### src/rtl/rotary_param_ctrl.sv
// Shares one debounced rotary encoder and push-button across NUM_PARAMS parameter registers.
// Optional macro ROTARY_PARAM_ACCEL_EN: larger steps while the encoder is turned quickly in one direction.
module rotary_param_ctrl #(
    parameter int NUM_PARAMS   = 4,
    parameter int WIDTH        = 8,
    parameter int TIMEOUT      = 50000000,
    parameter int ACCEL_WINDOW = 2000000,
    parameter int ACCEL_STEP   = 4,
    localparam int IW = (NUM_PARAMS > 2) ? $clog2(NUM_PARAMS) : 1,
    localparam int TW = $clog2(TIMEOUT + 1)
) (
    input  logic                        clk,
    input  logic                        rst,
    input  logic                        rot_cw,
    input  logic                        rot_ccw,
    input  logic                        btn,
    output logic [NUM_PARAMS*WIDTH-1:0] params,
    output logic [IW-1:0]               sel_idx,
    output logic                        editing,
    output logic [WIDTH-1:0]            edit_value,
    output logic                        wr_pulse,
    output logic [IW-1:0]               wr_idx,
    output logic [WIDTH-1:0]            wr_data
);

    typedef enum logic [1:0] {
        ST_SELECT = 2'd0,
        ST_EDIT   = 2'd1,
        ST_COMMIT = 2'd2
    } state_t;

    state_t           state_q, state_d;
    logic             cw_hist_q, ccw_hist_q, btn_hist_q;
    logic [IW-1:0]    sel_q, sel_d;
    logic [WIDTH-1:0] shadow_q, shadow_d;
    logic [TW-1:0]    timer_q, timer_d;
    logic [IW-1:0]    wr_idx_q;
    logic [WIDTH-1:0] wr_data_q;
    logic [WIDTH-1:0] param_vals [NUM_PARAMS];

    logic             cw_ev, ccw_ev, btn_ev;
    logic             cw_only, ccw_only, rot_ev;
    logic             edit_enter, edit_commit, edit_step, timed_out;
    logic [WIDTH:0]   step, shadow_up, shadow_dn;

    assign cw_ev    = rot_cw & ~cw_hist_q;
    assign ccw_ev   = rot_ccw & ~ccw_hist_q;
    assign btn_ev   = btn & ~btn_hist_q;
    // Opposing events in the same cycle cancel each other out.
    assign cw_only  = cw_ev & ~ccw_ev;
    assign ccw_only = ccw_ev & ~cw_ev;
    assign rot_ev   = cw_only | ccw_only;

    assign edit_enter  = (state_q == ST_SELECT) && btn_ev;
    assign edit_commit = (state_q == ST_EDIT) && btn_ev;
    assign edit_step   = (state_q == ST_EDIT) && !btn_ev && rot_ev;
    assign timed_out   = (state_q == ST_EDIT) && !btn_ev && !rot_ev &&
                         (timer_q == TW'(TIMEOUT - 1));

    assign shadow_up = {1'b0, shadow_q} + step;
    assign shadow_dn = {1'b0, shadow_q} - step;

`ifdef ROTARY_PARAM_ACCEL_EN
    localparam int GW = $clog2(ACCEL_WINDOW + 1);

    logic [GW-1:0] gap_q;
    logic          dir_vld_q, dir_cw_q;

    always_comb begin
        step = {{WIDTH{1'b0}}, 1'b1};
        if (dir_vld_q && (dir_cw_q == cw_only) && (gap_q < GW'(ACCEL_WINDOW))) begin
            step = (WIDTH + 1)'(ACCEL_STEP);
        end
    end

    // Gap counter saturates so an idle encoder never wraps back into the fast window.
    always_ff @(posedge clk or posedge rst) begin
        if (rst) begin
            gap_q     <= '0;
            dir_vld_q <= 1'b0;
            dir_cw_q  <= 1'b0;
        end else begin
            if (edit_step) begin
                gap_q     <= '0;
                dir_vld_q <= 1'b1;
                dir_cw_q  <= cw_only;
            end else if (gap_q != GW'(ACCEL_WINDOW)) begin
                gap_q <= gap_q + 1'b1;
            end
            if (edit_enter) begin
                dir_vld_q <= 1'b0;
            end
        end
    end
`else
    assign step = {{WIDTH{1'b0}}, 1'b1};
`endif

    always_ff @(posedge clk or posedge rst) begin
        if (rst) begin
            state_q <= ST_SELECT;
        end else begin
            state_q <= state_d;
        end
    end

    always_comb begin
        state_d = state_q;
        case (state_q)
            ST_SELECT: if (btn_ev) state_d = ST_EDIT;
            ST_EDIT: begin
                if (btn_ev) begin
                    state_d = ST_COMMIT;
                end else if (timed_out) begin
                    state_d = ST_SELECT;
                end
            end
            ST_COMMIT: state_d = ST_SELECT;
            default:   state_d = ST_SELECT;
        endcase
    end

    always_comb begin
        editing    = (state_q == ST_EDIT);
        wr_pulse   = (state_q == ST_COMMIT);
        edit_value = (state_q == ST_EDIT) ? shadow_q : param_vals[sel_q];
    end

    // Button wins over a rotary event in the same cycle in both modes.
    always_comb begin
        sel_d    = sel_q;
        shadow_d = shadow_q;
        timer_d  = timer_q;
        if (edit_enter) begin
            shadow_d = param_vals[sel_q];
            timer_d  = '0;
        end else if ((state_q == ST_SELECT) && cw_only) begin
            sel_d = (sel_q == IW'(NUM_PARAMS - 1)) ? '0 : sel_q + 1'b1;
        end else if ((state_q == ST_SELECT) && ccw_only) begin
            sel_d = (sel_q == '0) ? IW'(NUM_PARAMS - 1) : sel_q - 1'b1;
        end
        if (edit_step) begin
            timer_d = '0;
            if (cw_only) begin
                shadow_d = shadow_up[WIDTH] ? '1 : shadow_up[WIDTH-1:0];
            end else begin
                shadow_d = shadow_dn[WIDTH] ? '0 : shadow_dn[WIDTH-1:0];
            end
        end else if ((state_q == ST_EDIT) && !btn_ev) begin
            timer_d = timed_out ? '0 : timer_q + 1'b1;
        end
    end

    always_ff @(posedge clk or posedge rst) begin
        if (rst) begin
            cw_hist_q  <= 1'b0;
            ccw_hist_q <= 1'b0;
            btn_hist_q <= 1'b0;
            sel_q      <= '0;
            shadow_q   <= '0;
            timer_q    <= '0;
            wr_idx_q   <= '0;
            wr_data_q  <= '0;
        end else begin
            cw_hist_q  <= rot_cw;
            ccw_hist_q <= rot_ccw;
            btn_hist_q <= btn;
            sel_q      <= sel_d;
            shadow_q   <= shadow_d;
            timer_q    <= timer_d;
            if (edit_commit) begin
                wr_idx_q  <= sel_q;
                wr_data_q <= shadow_q;
            end
        end
    end

    genvar gi;
    generate
        for (gi = 0; gi < NUM_PARAMS; gi++) begin : g_param
            logic [WIDTH-1:0] param_q;

            always_ff @(posedge clk or posedge rst) begin
                if (rst) begin
                    param_q <= '0;
                end else if (edit_commit && (sel_q == IW'(gi))) begin
                    param_q <= shadow_q;
                end
            end

            assign param_vals[gi]            = param_q;
            assign params[gi*WIDTH +: WIDTH] = param_q;
        end
    endgenerate

    assign sel_idx = sel_q;
    assign wr_idx  = wr_idx_q;
    assign wr_data = wr_data_q;

endmodule

### config.mk
export PLATFORM = asap7
export DESIGN_NAME = rotary_param_ctrl
export DESIGN_NICKNAME = d
export VERILOG_FILES = /design/src/rtl/rotary_param_ctrl.sv
export SDC_FILE = /design/constraint.sdc
export NUM_CORES = 1
export LEC_CHECK = 0
export BUFFER_PORTS_ARGS = -buffer_cell BUFx4_ASAP7_75t_R
export CORE_MARGIN = 2
export CORE_UTILIZATION = 55
export CORNER = WC
export CTS_BUF_LIST = BUFx8_ASAP7_75t_R
export CTS_CLUSTER_SIZE = 10
export DETAILED_ROUTE_END_ITERATION = 10
export GPL_TIMING_DRIVEN = 0
export HOLD_SLACK_MARGIN = 2.0
export PLACE_DENSITY_LB_ADDON = 0.25
export SYNTH_ARGS = -nofsm -noshare
export SYNTH_HDL_FRONTEND = slang
export SYNTH_SLANG_ARGS = --single-unit
### constraint.sdc
# times in ps, capacitances in fF
create_clock -name clk -period 890 [get_ports clk]
set_input_delay 44.5 -clock clk [delete_from_list [all_inputs] [get_ports clk]]
set_output_delay 44.5 -clock clk [all_outputs]
set_load 5 [all_outputs]
# --- Word level (Yosys, flattened, before mapping) ---
# Index checks and enable logic that the tools add are counted.
classes:
  n_bitwise: 13
  order_cmp: 1
  shifts: 0
  mul: 0
  reduce_logical: 21
  eq_ne: 8
  addsub: 5
  div: 0
  n_mux: 21
ops:
  columns: ["operator", "n"]
  rows:
  - ["$mux W26", 4]
  - ["$mux W8", 8]
  - ["$add A26 B1 Y26 const B", 1]
  - ["$eq A26 B26 Y1 const B", 1]
  - ["$bmux W8 S2", 1]
  - ["$mux W2", 7]
  - ["$logic_and A1 B1 Y1", 12]
  - ["$add A8 B1 Y9 const B", 1]
  - ["$sub A8 B1 Y9 const B", 1]
  - ["$eq A2 B2 Y1 const B", 3]
  - ["$not A1 Y1", 6]
  - ["$and A1 B1 Y1", 5]
  - ["$eq A2 B1 Y1 const B", 2]
  - ["$logic_not A2 Y1", 2]
  - ["$pmux W2 S2", 1]
  - ["$reduce_and A2 Y1", 2]
  - ["$reduce_bool A2 Y1", 2]
  - ["$ge A3 B3 Y1 const B", 1]
  - ["$ne A3 B1 Y1 const B", 1]
  - ["$not A2 Y3", 1]
  - ["$reduce_bool A3 Y1", 1]
  - ["$add A2 B1 Y2 const B", 1]
  - ["$logic_not A1 Y1", 2]
  - ["$ne A2 B2 Y1 const B", 1]
  - ["2 further kinds", 2]
totals:
  input_bits: 5
  elab_cells: 82
  mem_bits_rw: 0
  out_inout_bits: 54
  n_memories: 0
  latchBits: 0
  mem_bits_ro: 0
  reg_bits: 83

# --- Logic depth before layout (Yosys ltp) ---
# Gate-level depths: netlist (run 1).
depth:
  depth_word: 11
  mapped_depth: 9
  mapped_depth_nobuf: 5

# --- Worst setup path after synthesis (run 1) ---
# Ideal clock, no wire load.
synth_timing:
  kind: "reg-to-reg"
  startpoint: "register timer_q[6]"
  endpoint: "register timer_q[16]"
  slack_ps: 433.3
  t_required_ps: 857.5
  path_buffers: 2
  t_arrival_ps: 424.2
  stages_incl_launch_ff: 8
  synth_period_minus_slack_ps: 456.7
  setup_ps: 32.5
  path_cell_list: "DFFASRHQNx1 > OR4x1 > OR5x1 > OR3x1 > BUFx6f > OAI21x1 > OA211x2 > BUFx6f"
synth_between:
  elab_chain_len: 5
  word_cells_on_any_way: 6
  classes_between: "add/sub (1); eq/ne (1); mux (3); reduce/logical (1)"
synth_lines:
  columns: ["element", "line", "text"]
  rows:
  - ["start: declaration", "36", "logic [TW-1:0] timer_q, timer_d;"]
  - ["start signal: assignment", "170", "timer_q <= timer_d;"]
  - ["branches (longest 2 deep; another with $add A26 B1 Y26)", null, null]
  - ["$mux W26 *", "150", "timer_d = timed_out ? '0 : timer_q + 1'b1;"]
  - ["$mux W26 *", "149", "end else if ((state_q == ST_EDIT) && !btn_ev) begin"]
  - ["$mux W26 *", "142", "if (edit_step) begin"]
# Mark *: on every way between the ends.
# A chain may end at the register's enable or synchronous reset.

# --- Worst setup path in the final report (run 1) ---
layout_timing:
  startpoint: "register sel_q[0] (netlist: sel_idx[0])"
  endpoint: "output port edit_value[5]"
layout_between:
  elab_chain_len: 5
layout_lines:
  columns: ["element", "line", "text"]
  rows:
  - ["start: declaration", "34", "logic [IW-1:0] sel_q, sel_d;"]
  - ["start signal: assignment", "168", "sel_q <= sel_d;"]
  - ["$not A2 Y3 (implied by the code)", "126", "edit_value = (state_q == ST_EDIT) ? shadow_q : param_vals[sel_q];"]
  - ["$bmux W8 S2", "126", null]
  - ["$mux W8 (implied by the code) (2 in a row)", "126", null]
  - ["$mux W8", "126", null]
  - ["end: declaration", "20", "output logic [WIDTH-1:0] edit_value,"]
# No other way between the ends. The select of a mux whose other input is x is not followed.

==> impl_metrics.csv, run 1 <==
group,metric,value,unit
status,status,"finished clean",
routing,postRouteWirelength,1.61,mm
floorplanning,core_area,126,um2
timing,finalCriticalPeriod,549,ps
synthesis,async_flop_share,100,%
timing,tightestPinTransition,115,ps
finish,layout-drive-gt1-share,36.4,%
power,p_int,0.288,mW
timing,slew_headroom,64.2,%
timing,finalClockSkew,4.68,ps
power,p_sw_share,43.0,%
floorplanning,start_util,57.1,%
synthesis,postSynthAreaPerCell,0.140,um2
floorplanning,fp-row-count,41,
power,clkPwrFrac,12.3,%
critical_path,cp-end-kind,"output port",
critical_path,arrival,505,ps
synthesis,synth_comb_area_leader,"simple AND/OR/NAND/NOR gates",
synthesis,synth-seq-area-share,43.9,%
place,place_congestion,0.554,
clocking,ctsResizeCount,0,
routing,drtIter0Drc,138,
grt,overflow,0,
synthesis,synth_flop_cell,"DFFASRHQNx1",
power,p_comb_share,60.8,%
synthesis,yosys_warnings,1,
synthesis,synth_fa_ha_area_share,0,%
clocking,clockBufferDepth,2,
synthesis,synth_cell_type_count,33,
synthesis,synthCells,514,
place,io_buffer_count,58,
routing,wire_per_inst,2.13,um
clocking,path_clk_slew,25,ps
timing,max_freq,1.82,GHz
clocking,cts_root_buf,"BUFx8",
clocking,cts_made_buffers,9,
synthesis,synth_area,71.7,um2
floorplanning,dieArea,238,um2
routing,dr_total_vias,5364,
power,power.ir.vdd_worst,2.87,mV
floorplanning,die_x,15.4,um
clocking,clk_latency,78,ps
power,leakage,873,nW
synthesis,synth_xor_area_share,5.16,%
synthesis,yosys.area_share.simple,24.0,%
critical_path,crit_fanout,10,
grt,grt_max_degree,38,
timing,finalHoldViolCount,0,
finish,final_util,69.1,%
synthesis,synth-compound-area-share,19.0,%
timing,grt_setup_unrepaired,"no",
grt,grt_pass1_vias,4859,
critical_path,crit_type,"reg2out",
finish,nets,676,
routing,firstDrtPassIters,4,
grt,grt_use_total,8.16,%
floorplanning,die_height,15.4,um
clocking,tritoncts,"built",
run,cap_viol_max_count,0,
critical_path,cp-start-kind,"flip-flop",
clocking,cts_sinks,83,
finish,antenna_cells,0,
place,hpwlAfterDp,1.20,mm
timing,setup_viol,0,
timing,finalMaxSlewViolations,0,
grt,grt_pass1_wl,2.53,mm
clocking,htree_levels,3,
floorplanning,ios,59,
power,switchingPower,0.218,mW
power,seq_power_share,26.9,%
synthesis,synth.ff_latch_count,83,
finish,fill_cells,668,
power,p_per_area,5840,nW/um2
routing,drc,0,
routing,ant_nets,0,
routing,via_per_inst,7.08,
hold_path,hold_path.class,"in2reg",
timing,worst_hold_slack,6.51,ps
finish,areaGrowthSynthToFinish,20.9,%
timing,setup-tns-final,0,ps
timing,fin_crit_sh,61.7,%
critical_path,cp.required,846,ps
==> final cells by class <==
cell class	count	area (um2)	share of cell area, %
clock inverters	6	0.379	0.437
plain buffers	39	3.32	3.83
flip-flops and latches	83	31.5	36.3
tie cells	83	3.63	4.19
inverters	54	2.41	2.77
multi-input cells	337	34.5	39.8
well taps	82	2.39	2.76
clock buffers	10	1.75	2.02
repair buffers	64	6.85	7.90
==> placed cells by master, fill, tap and decap left out, drive strengths merged, types with 8 or more instances in the layout <==
cell type  instances
BUF              113
DFFASRHQN         83
TIEHI             83
NAND2             73
INV               60
OA21              56
AND3              24
AO21              22
AND2              21
OR3               18
OA211             17
OAI21             16
XOR2              15
NOR2              14
OR4               13
OR5                8
OR2                8
XNOR2              8
==> per-layer routing <==
metal / wire length, um / global-route usage [%]
M2: 585 / 18.6
M3: 827 / 16.8
M4: 159 / 2.11
M5: 40 / 2.13
M6: 0 / 0
M7: 0 / 0
==> state kept, by name, indices dropped and copies added, names as in the netlist <==
signal and cells:
timer_q 26, state_q 2, ccw_hist_q 1, cw_hist_q 1, shadow_q 8, wr_idx 2
g_param.param_q 32, btn_hist_q 1, wr_data 8, sel_idx 2
==> power groups by stage <==
stage | logic (mW) | registers (mW) | clock network [mW]
2_1_floorplan | 0.224 | 0.135 | 0
3_3_place_gp | 0.304 | 0.138 | 0
3_5_place_dp | 0.307 | 0.138 | 0
4_1_cts | 0.309 | 0.136 | 0.0626
5_1_grt | 0.320 | 0.138 | 0.0661
6_report | 0.308 | 0.136 | 0.0624
==> timing repair <==
action | 4_1_cts | 5_1_grt
setup buffers | 0 | 0
hold buffers | 4 | 0
endpoints found under the setup margin | 0 | 0
endpoints found under the hold margin | 27 | 0
==> kinds of logic after synthesis <==
family | count (synthesis)
other cells | 1
xor+xnor | 23
flops | 83
buf+inv | 93
compound gates | 126
simple gates | 188
==> critical path, cell delays in order (launching register included) <==
cell and delay, ps:
DFFASRHQNx1 80, BUFx2 60, BUFx2 72, NAND2x1 21, OA211x2 59, OR3x1 47
INVx1 17, AOI21x1 14, BUFx4 53
==> cell usage after synthesis, types with 3 or more instances <==
| library cell | count | share of area [%] |
|---|---|---|
| OR5x1 | 8 | 1.3 |
| BUFx3 | 13 | 1.6 |
| XNOR2x2 | 7 | 1.6 |
| BUFx6f | 4 | 0.81 |
| INVx1 | 54 | 3.3 |
| AND4x1 | 6 | 0.85 |
| OR2x2 | 8 | 0.98 |
| OA211x2 | 17 | 2.8 |
| AND2x2 | 20 | 2.4 |
| NOR2x1 | 14 | 1.7 |
| NAND2x1 | 73 | 8.9 |
| XOR2x2 | 15 | 3.4 |
| AOI21x1 | 6 | 0.98 |
| DFFASRHQNx1 | 83 | 44 |
| AO21x1 | 22 | 2.7 |
| OR4x1 | 13 | 1.9 |
| BUFx2 | 22 | 2.2 |
| OA21x2 | 56 | 8.0 |
| AND3x1 | 22 | 2.7 |
| OAI21x1 | 16 | 2.6 |
| AOI211x1 | 3 | 0.73 |
| OR3x1 | 18 | 2.2 |
==> path summary, 6_finish.rpt <==
check | slack (ps) | to | cells after the start | start
min reg2reg | 106 | wr_idx[0] | 2 | wr_idx[0]
max | 341 | edit_value[5] | 8 | sel_idx[0]
min in group asynchronous | 20 | wr_data[7] | 3 | rst
max reg2reg | 400 | timer_q[16] | 7 | timer_q[6]
max in group asynchronous | 726 | shadow_q[6] | 5 | rst
min | 7 | ccw_hist_q | 2 | rot_ccw
==> through the flow <==
step                total power, mW  area (um2)  setup WS [ps]  instances
global route                  0.524        86.7            323        758
floorplan                     0.360        75.3            433        596
finish                        0.506        86.7            341        758
global placement              0.441        83.6            313        736
CTS                           0.508        86.7            339        758
detailed placement            0.445        84.3            412        738
No activity file was read; power rests on OpenSTA's default activity.
==> run 2: changes to the inputs <==
ABC_AREA = 1   (was not set)
clock period = 560 ps   (was 890 ps; I/O delays follow)
==> impl_metrics.csv, run 2 <==
group,metric,value,unit
status,status,"finished clean",
routing,dr_total_vias,5666,
finish,reg.largest.list,"g_param.param_q: 32 flops, timer_q: 26 flops",
timing,tightestPinTransition,110,ps
grt,grt_max_degree,35,
synthesis,synth_area,79.1,um2
floorplanning,fp-row-count,43,
clocking,clockBufferDepth,2,
floorplanning,core_area,139,um2
synthesis,synth.ff_latch_count,83,
finish,fill_cells,739,
routing,via_per_inst,6.81,
routing,wire_per_inst,2.01,um
critical_path,crit_family,"simple AND/OR/NAND/NOR gates",
finish,largest_reg_flops,32,
floorplanning,start_util,57.1,%
routing,firstDrtPassIters,4,
clocking,cts_root_buf,"BUFx8",
synthesis,post-synth-top-count-cell,"DFFASRHQNx1",
synthesis,synthCells,580,
finish,regMostFlops,"g_param.param_q",
clocking,tritoncts,"built",
clocking,cts_sinks,83,
timing,finalHoldViolCount,0,
floorplanning,die_height,16.0,um
grt,overflow,0,
timing,finalClockSkew,5.37,ps
finish,layout-drive-gt1-share,27.5,%
clocking,htree_levels,3,
routing,ant_nets,0,
place,place_congestion,0.602,
timing,setup_viol,0,
critical_path,crit_type,"reg2out",
floorplanning,dieArea,256,um2
critical_path,cp.required,532,ps
routing,m2_length,593,um
grt,use_m2,18.3,%
synthesis,synthTopCellsByArea,"DFFASRHQNx1 40%, NOR2x1 7.2%, AO21x1 5.1%, NAND2x1 4.8%, INVx1 4.5%",
floorplanning,die_x,16.0,um
routing,postRouteWirelength,1.68,mm
routing,drc,0,
clocking,cts_made_buffers,9,
grt,grt_pass1_wl,2.68,mm
synthesis,synth_cell_type_count,37,
finish,areaGrowthSynthToFinish,19.6,%
timing,grt_setup_unrepaired,"no",
routing,dr_wl_m3,865,um
routing,drtIter0Drc,219,
timing,finalMaxSlewViolations,0,
critical_path,cp-end-kind,"output port",
power,power.ir.vdd_worst,2.67,mV
run,cap_viol_max_count,0,
critical_path,crit_buf_inv,2,
critical_path,crit_fanout,10,
clocking,postCtsSetupBuffers,0,
place,io_buffer_count,58,
synthesis,postSynthAreaPerCell,0.136,um2
clocking,clk_latency,79,ps
critical_path,arrival,496,ps
routing,m4_length,174,um
finish,final_util,68.3,%
hold_path,hold_path.class,"in2reg",
timing,slew_headroom,65.7,%
finish,final_cell_mix,"83 x DFFASRHQNx1, 83 x TIEHIx1, 81 x INVx1",
timing,fin_crit_sh,93.6,%
power,p_per_area,8150,nW/um2
power,leakage,962,nW
grt,grt.busiest_layer,"M2",
synthesis,synth-seq-area-share,39.8,%
grt,grt_use_total,7.96,%
synthesis,yosysTopAreaCell,"DFFASRHQNx1",
synthesis,async_flop_share,100,%
finish,nets,746,
grt,grt_pass1_vias,5133,
critical_path,path_cells,"INVx1 > NOR2x1 > AO22x1 > NOR2x1 > NOR2x1 > AO21x1 > BUFx4",
critical_path,cp_slowest_stage_delay,94,ps
critical_path,cp-start-kind,"flip-flop",
grt,grtUsagem3,16.2,%
critical_path,crit_slowest_cell,"DFFASRHQNx1",
finish,antenna_cells,0,
synthesis,yosys_warnings,1,
clocking,path_clk_slew,28,ps
floorplanning,ios,59,
critical_path,path_common_cell,"NOR2x1",
synthesis,yosysTopAreaCellShare,39.8,%
grt,use_m4,1.96,%
timing,finalCriticalPeriod,524,ps
place,hpwlAfterDp,1.31,mm
synthesis,synth_flop_cell,"DFFASRHQNx1",
synthesis,synth_common_cells,"83 x DFFASRHQNx1, 82 x INVx1, 65 x NOR2x1, 46 x AO21x1, 43 x NAND2x1",
timing,max_freq,1.91,GHz
power,power.total,0.771,mW
==> run 2: path summary, 6_finish.rpt <==
kind                       startpoint       endpoint  slack (ps)  depth (start not counted)
max                        sel_idx[0]  edit_value[6]          36                          7
min in group asynchronous         rst     wr_data[2]          31                          4
max reg2reg                timer_q[2]    timer_q[14]          97                         10
max in group asynchronous         rst    shadow_q[4]         427                          5
min reg2reg                timer_q[4]     timer_q[4]          96                          1
min                            rot_cw      cw_hist_q          17                          3
==> run 2: through the flow <==
step	worst slack, ps	instances	hold WS, ps	setup TNS (ps)	instance area [um2]
finish	35.8	832	17.2	0	94.7
global route	21.1	832	12.8	0	94.7
detailed placement	103	808	48.2	0	91.8
floorplan	139	662	9.14	0	82.7
global placement	-2.78	806	48.1	-36.9	91.2
CTS	18.7	832	13.7	0	94.7
==> run 2: logic make-up (layout without fill, tap and decap cells) <==
family / count (synthesis) / in the layout / synth area share, %
xor gates and xnor gates: 28 / 28 / 5.71
DFF: 83 / 83 / 39.8
and+or+nand+nor: 201 / 201 / 26.2
other: 1 / 83 / 0.0553
AOI/OAI and AO/OA: 135 / 135 / 18.7
buffers and inverters: 132 / 216 / 9.54
==> run 2: what timing repair did <==
item / 4_1_cts / 5_1_grt
hold buffers: 8 / 0
endpoints found under the hold margin: 24 / 0
setup endpoints to repair: 0 / 1
resized for setup: 0 / 1
==> run 2: tightest hold or removal path, stage by stage <==
cell and delay, ps:
BUFx2 24, BUFx4 38, BUFx2 29
==> run 2: layout make-up <==
type	count	area [um2]	area share, %
clock inverters	6	0.496	0.524
inverters	89	4.10	4.33
multi-input cells	364	40.1	42.3
tie cells	83	3.63	3.83
clock buffers	10	1.75	1.85
flip-flops and latches	83	31.5	33.2
well taps	86	2.51	2.65
plain buffers	43	3.51	3.71
repair buffers	68	7.14	7.55
==> run 2: where the power goes <==
| group | switching (mW) | internal (mW) |
|---|---|---|
| sequential | 0.0280 | 0.177 |
| clock | 0.0519 | 0.0515 |
| combinational | 0.271 | 0.191 |
==> run 2: layer usage <==
| metal | up-vias | share of wire (%) |
|---|---|---|
| M2 | 3144 | 35 |
| M7 | - | 0 |
| M3 | 360 | 52 |
| M6 | 0 | 0 |
| M4 | 56 | 10 |
| M1 | 2106 | - |
| M5 | 0 | 2.5 |
==> run 3: changes to the inputs <==
ABC_AREA = not set   (was 1)
SKIP_LAST_GASP = 1   (was not set)
TNS_END_PERCENT = 30   (was not set)
==> impl_metrics.csv, run 3 (same netlist as run 1, synthesis figures left out) <==
group,metric,value,unit
status,status,"finished clean",
power,p_comb_share,60.8,%
finish,largest_reg_flops,32,
place,io_buffer_count,58,
timing,worst_hold_slack,3.15,ps
finish,reg.largest.list,"g_param.param_q: 32 flops, timer_q: 26 flops",
clocking,cts_made_buffers,9,
finish,final_cell_mix,"83 x DFFASRHQNx1, 83 x TIEHIx1, 73 x NAND2x1",
routing,wire_per_inst,2.11,um
routing,via_per_inst,6.94,
clocking,cts_sinks,83,
routing,drc,0,
critical_path,path_cells,"BUFx2 > BUFx2 > NAND2x1 > OA211x2 > NOR2x1 > INVx1 > OA21x2 > BUFx4",
timing,finalClockSkew,4.39,ps
timing,setup-tns-final,0,ps
run,cap_viol_max_count,0,
grt,grt_pass1_vias,4868,
critical_path,cp.required,532,ps
power,p_sw_share,43.0,%
critical_path,crit_buf_inv,4,
timing,slew_headroom,64.9,%
place,place_ws,81.8,ps
floorplanning,core_area,126,um2
timing,finalHoldViolCount,0,
routing,drtIter0Drc,121,
routing,ant_nets,0,
grt,overflow,0,
critical_path,crit_slowest_cell,"DFFASRHQNx1",
place,place_inst,738,
timing,max_freq,1.88,GHz
clocking,cts_root_buf,"BUFx8",
finish,stdcell_count,761,
power,clkPwrFrac,12.3,%
finish,fin_area,86.9,um2
critical_path,arrival,504,ps
critical_path,cp-start-kind,"flip-flop",
floorplanning,dieArea,238,um2
routing,dr_total_vias,5280,
grt,grt_use_total,8.17,%
floorplanning,fp-row-count,41,
floorplanning,start_util,57.1,%
critical_path,cp_slowest_stage_delay,80,ps
hold_path,hold_path.class,"in2async",
timing,grt_setup_unrepaired,"no",
critical_path,cp-end-kind,"output port",
timing,setup_viol,0,
critical_path,crit_family,"buffers and inverters",
floorplanning,ios,59,
critical_path,crit_fanout,10,
finish,regMostFlops,"g_param.param_q",
power,power.ir.vdd_worst,4.56,mV
finish,antenna_cells,0,
finish,fill_cells,667,
floorplanning,die_height,15.4,um
timing,fin_crit_sh,95.0,%
power,power.total,0.804,mW
finish,final_util,69.2,%
clocking,postCtsSetupBuffers,0,
place,dpl_cell_area,84.3,um2
power,p_per_area,9250,nW/um2
timing,tightestPinTransition,112,ps
clocking,clk_latency,78,ps
place,place_congestion,0.554,
grt,grt_pass1_wl,2.53,mm
clocking,clockBufferDepth,2,
power,p_int,0.457,mW
finish,nets,679,
timing,worst_slack,28.2,ps
power,switchingPower,0.346,mW
critical_path,crit_type,"reg2out",
floorplanning,die_x,15.4,um
timing,finalMaxSlewViolations,0,
place,hpwlAfterDp,1.20,mm
power,leakage,876,nW
grt,grt_max_degree,38,
finish,areaGrowthSynthToFinish,21.2,%
clocking,htree_levels,3,
critical_path,path_common_cell,"BUFx2",
routing,postRouteWirelength,1.60,mm
power,seq_power_share,26.9,%
finish,layout-drive-gt1-share,36.7,%
timing,finalCriticalPeriod,532,ps
clocking,tritoncts,"built",
routing,firstDrtPassIters,3,
clocking,path_clk_slew,25,ps
run 3: cell types whose count changed in the layout (fill, tap and decap cells not counted), moves of 12 or more:
cell	previous run	this run
NOR2x1	65	14
NAND2x1	43	73
AO32x1	21	2
BUFx2	41	29
AO21x1	46	22
OR3x1	1	18
INVx1	81	54
NAND3x1	13	0
OA21x2	4	56
AOI21x1	21	6
OA211x2	0	17
NOR2x2	13	0
run 3: path summary, 6_finish.rpt:
check | start | end | slack (ps) | cells after the start
worst min register to register | wr_idx[0] | wr_idx[0] | 106 | 2
max in group asynchronous | rst | shadow_q[6] | 413 | 5
min in group clk | rot_ccw | ccw_hist_q | 17 | 3
worst max register to register | timer_q[6] | timer_q[16] | 72 | 7
worst min-delay path | rst | wr_data[7] | 3 | 3
worst max-delay path | sel_idx[0] | edit_value[6] | 28 | 8
run 3: tightest hold or removal path, cell delays in order:
cell and delay, ps:
BUFx2 23, BUFx4 39, INVx4 36
run 3: layout make-up:
class	count	area, um2	share of cell area (%)
clock inverter	6	0.379	0.436
multi-input combinational	337	34.5	39.7
clock buffer	10	1.75	2.01
tie	83	3.63	4.18
tap	82	2.39	2.75
timing repair buffer	67	7.07	8.13
inverter	54	2.41	2.77
buffer	39	3.32	3.82
sequential	83	31.5	36.2
run 3: what timing repair did:
action	4_1_cts	5_1_grt
gates resized for setup	0	0
endpoints found under the hold margin	27	0
hold buffers	7	0
run 3: layer usage:
layer / part of all wire (%) / routed length [um] / vias to the layer above / global-route usage, %
M6: 0 / 0 / 0 / 0
M7: 0 / 0 / - / 0
M2: 37 / 586 / 2937 / 18.6
M4: 9.9 / 159 / 52 / 2.10
M5: 2.3 / 37 / 0 / 2.13
M3: 51 / 819 / 340 / 16.9
M1: - / - / 1951 / -
run 3: power by group through the flow:
| stage | Combinational (mW) | Sequential (mW) | Clock [mW] |
|---|---|---|---|
| 2_1_floorplan | 0.356 | 0.215 | 0 |
| 3_3_place_gp | 0.483 | 0.219 | 0 |
| 3_5_place_dp | 0.488 | 0.219 | 0 |
| 4_1_cts | 0.491 | 0.216 | 0.0995 |
| 5_1_grt | 0.508 | 0.219 | 0.105 |
| 6_report | 0.489 | 0.216 | 0.0991 |
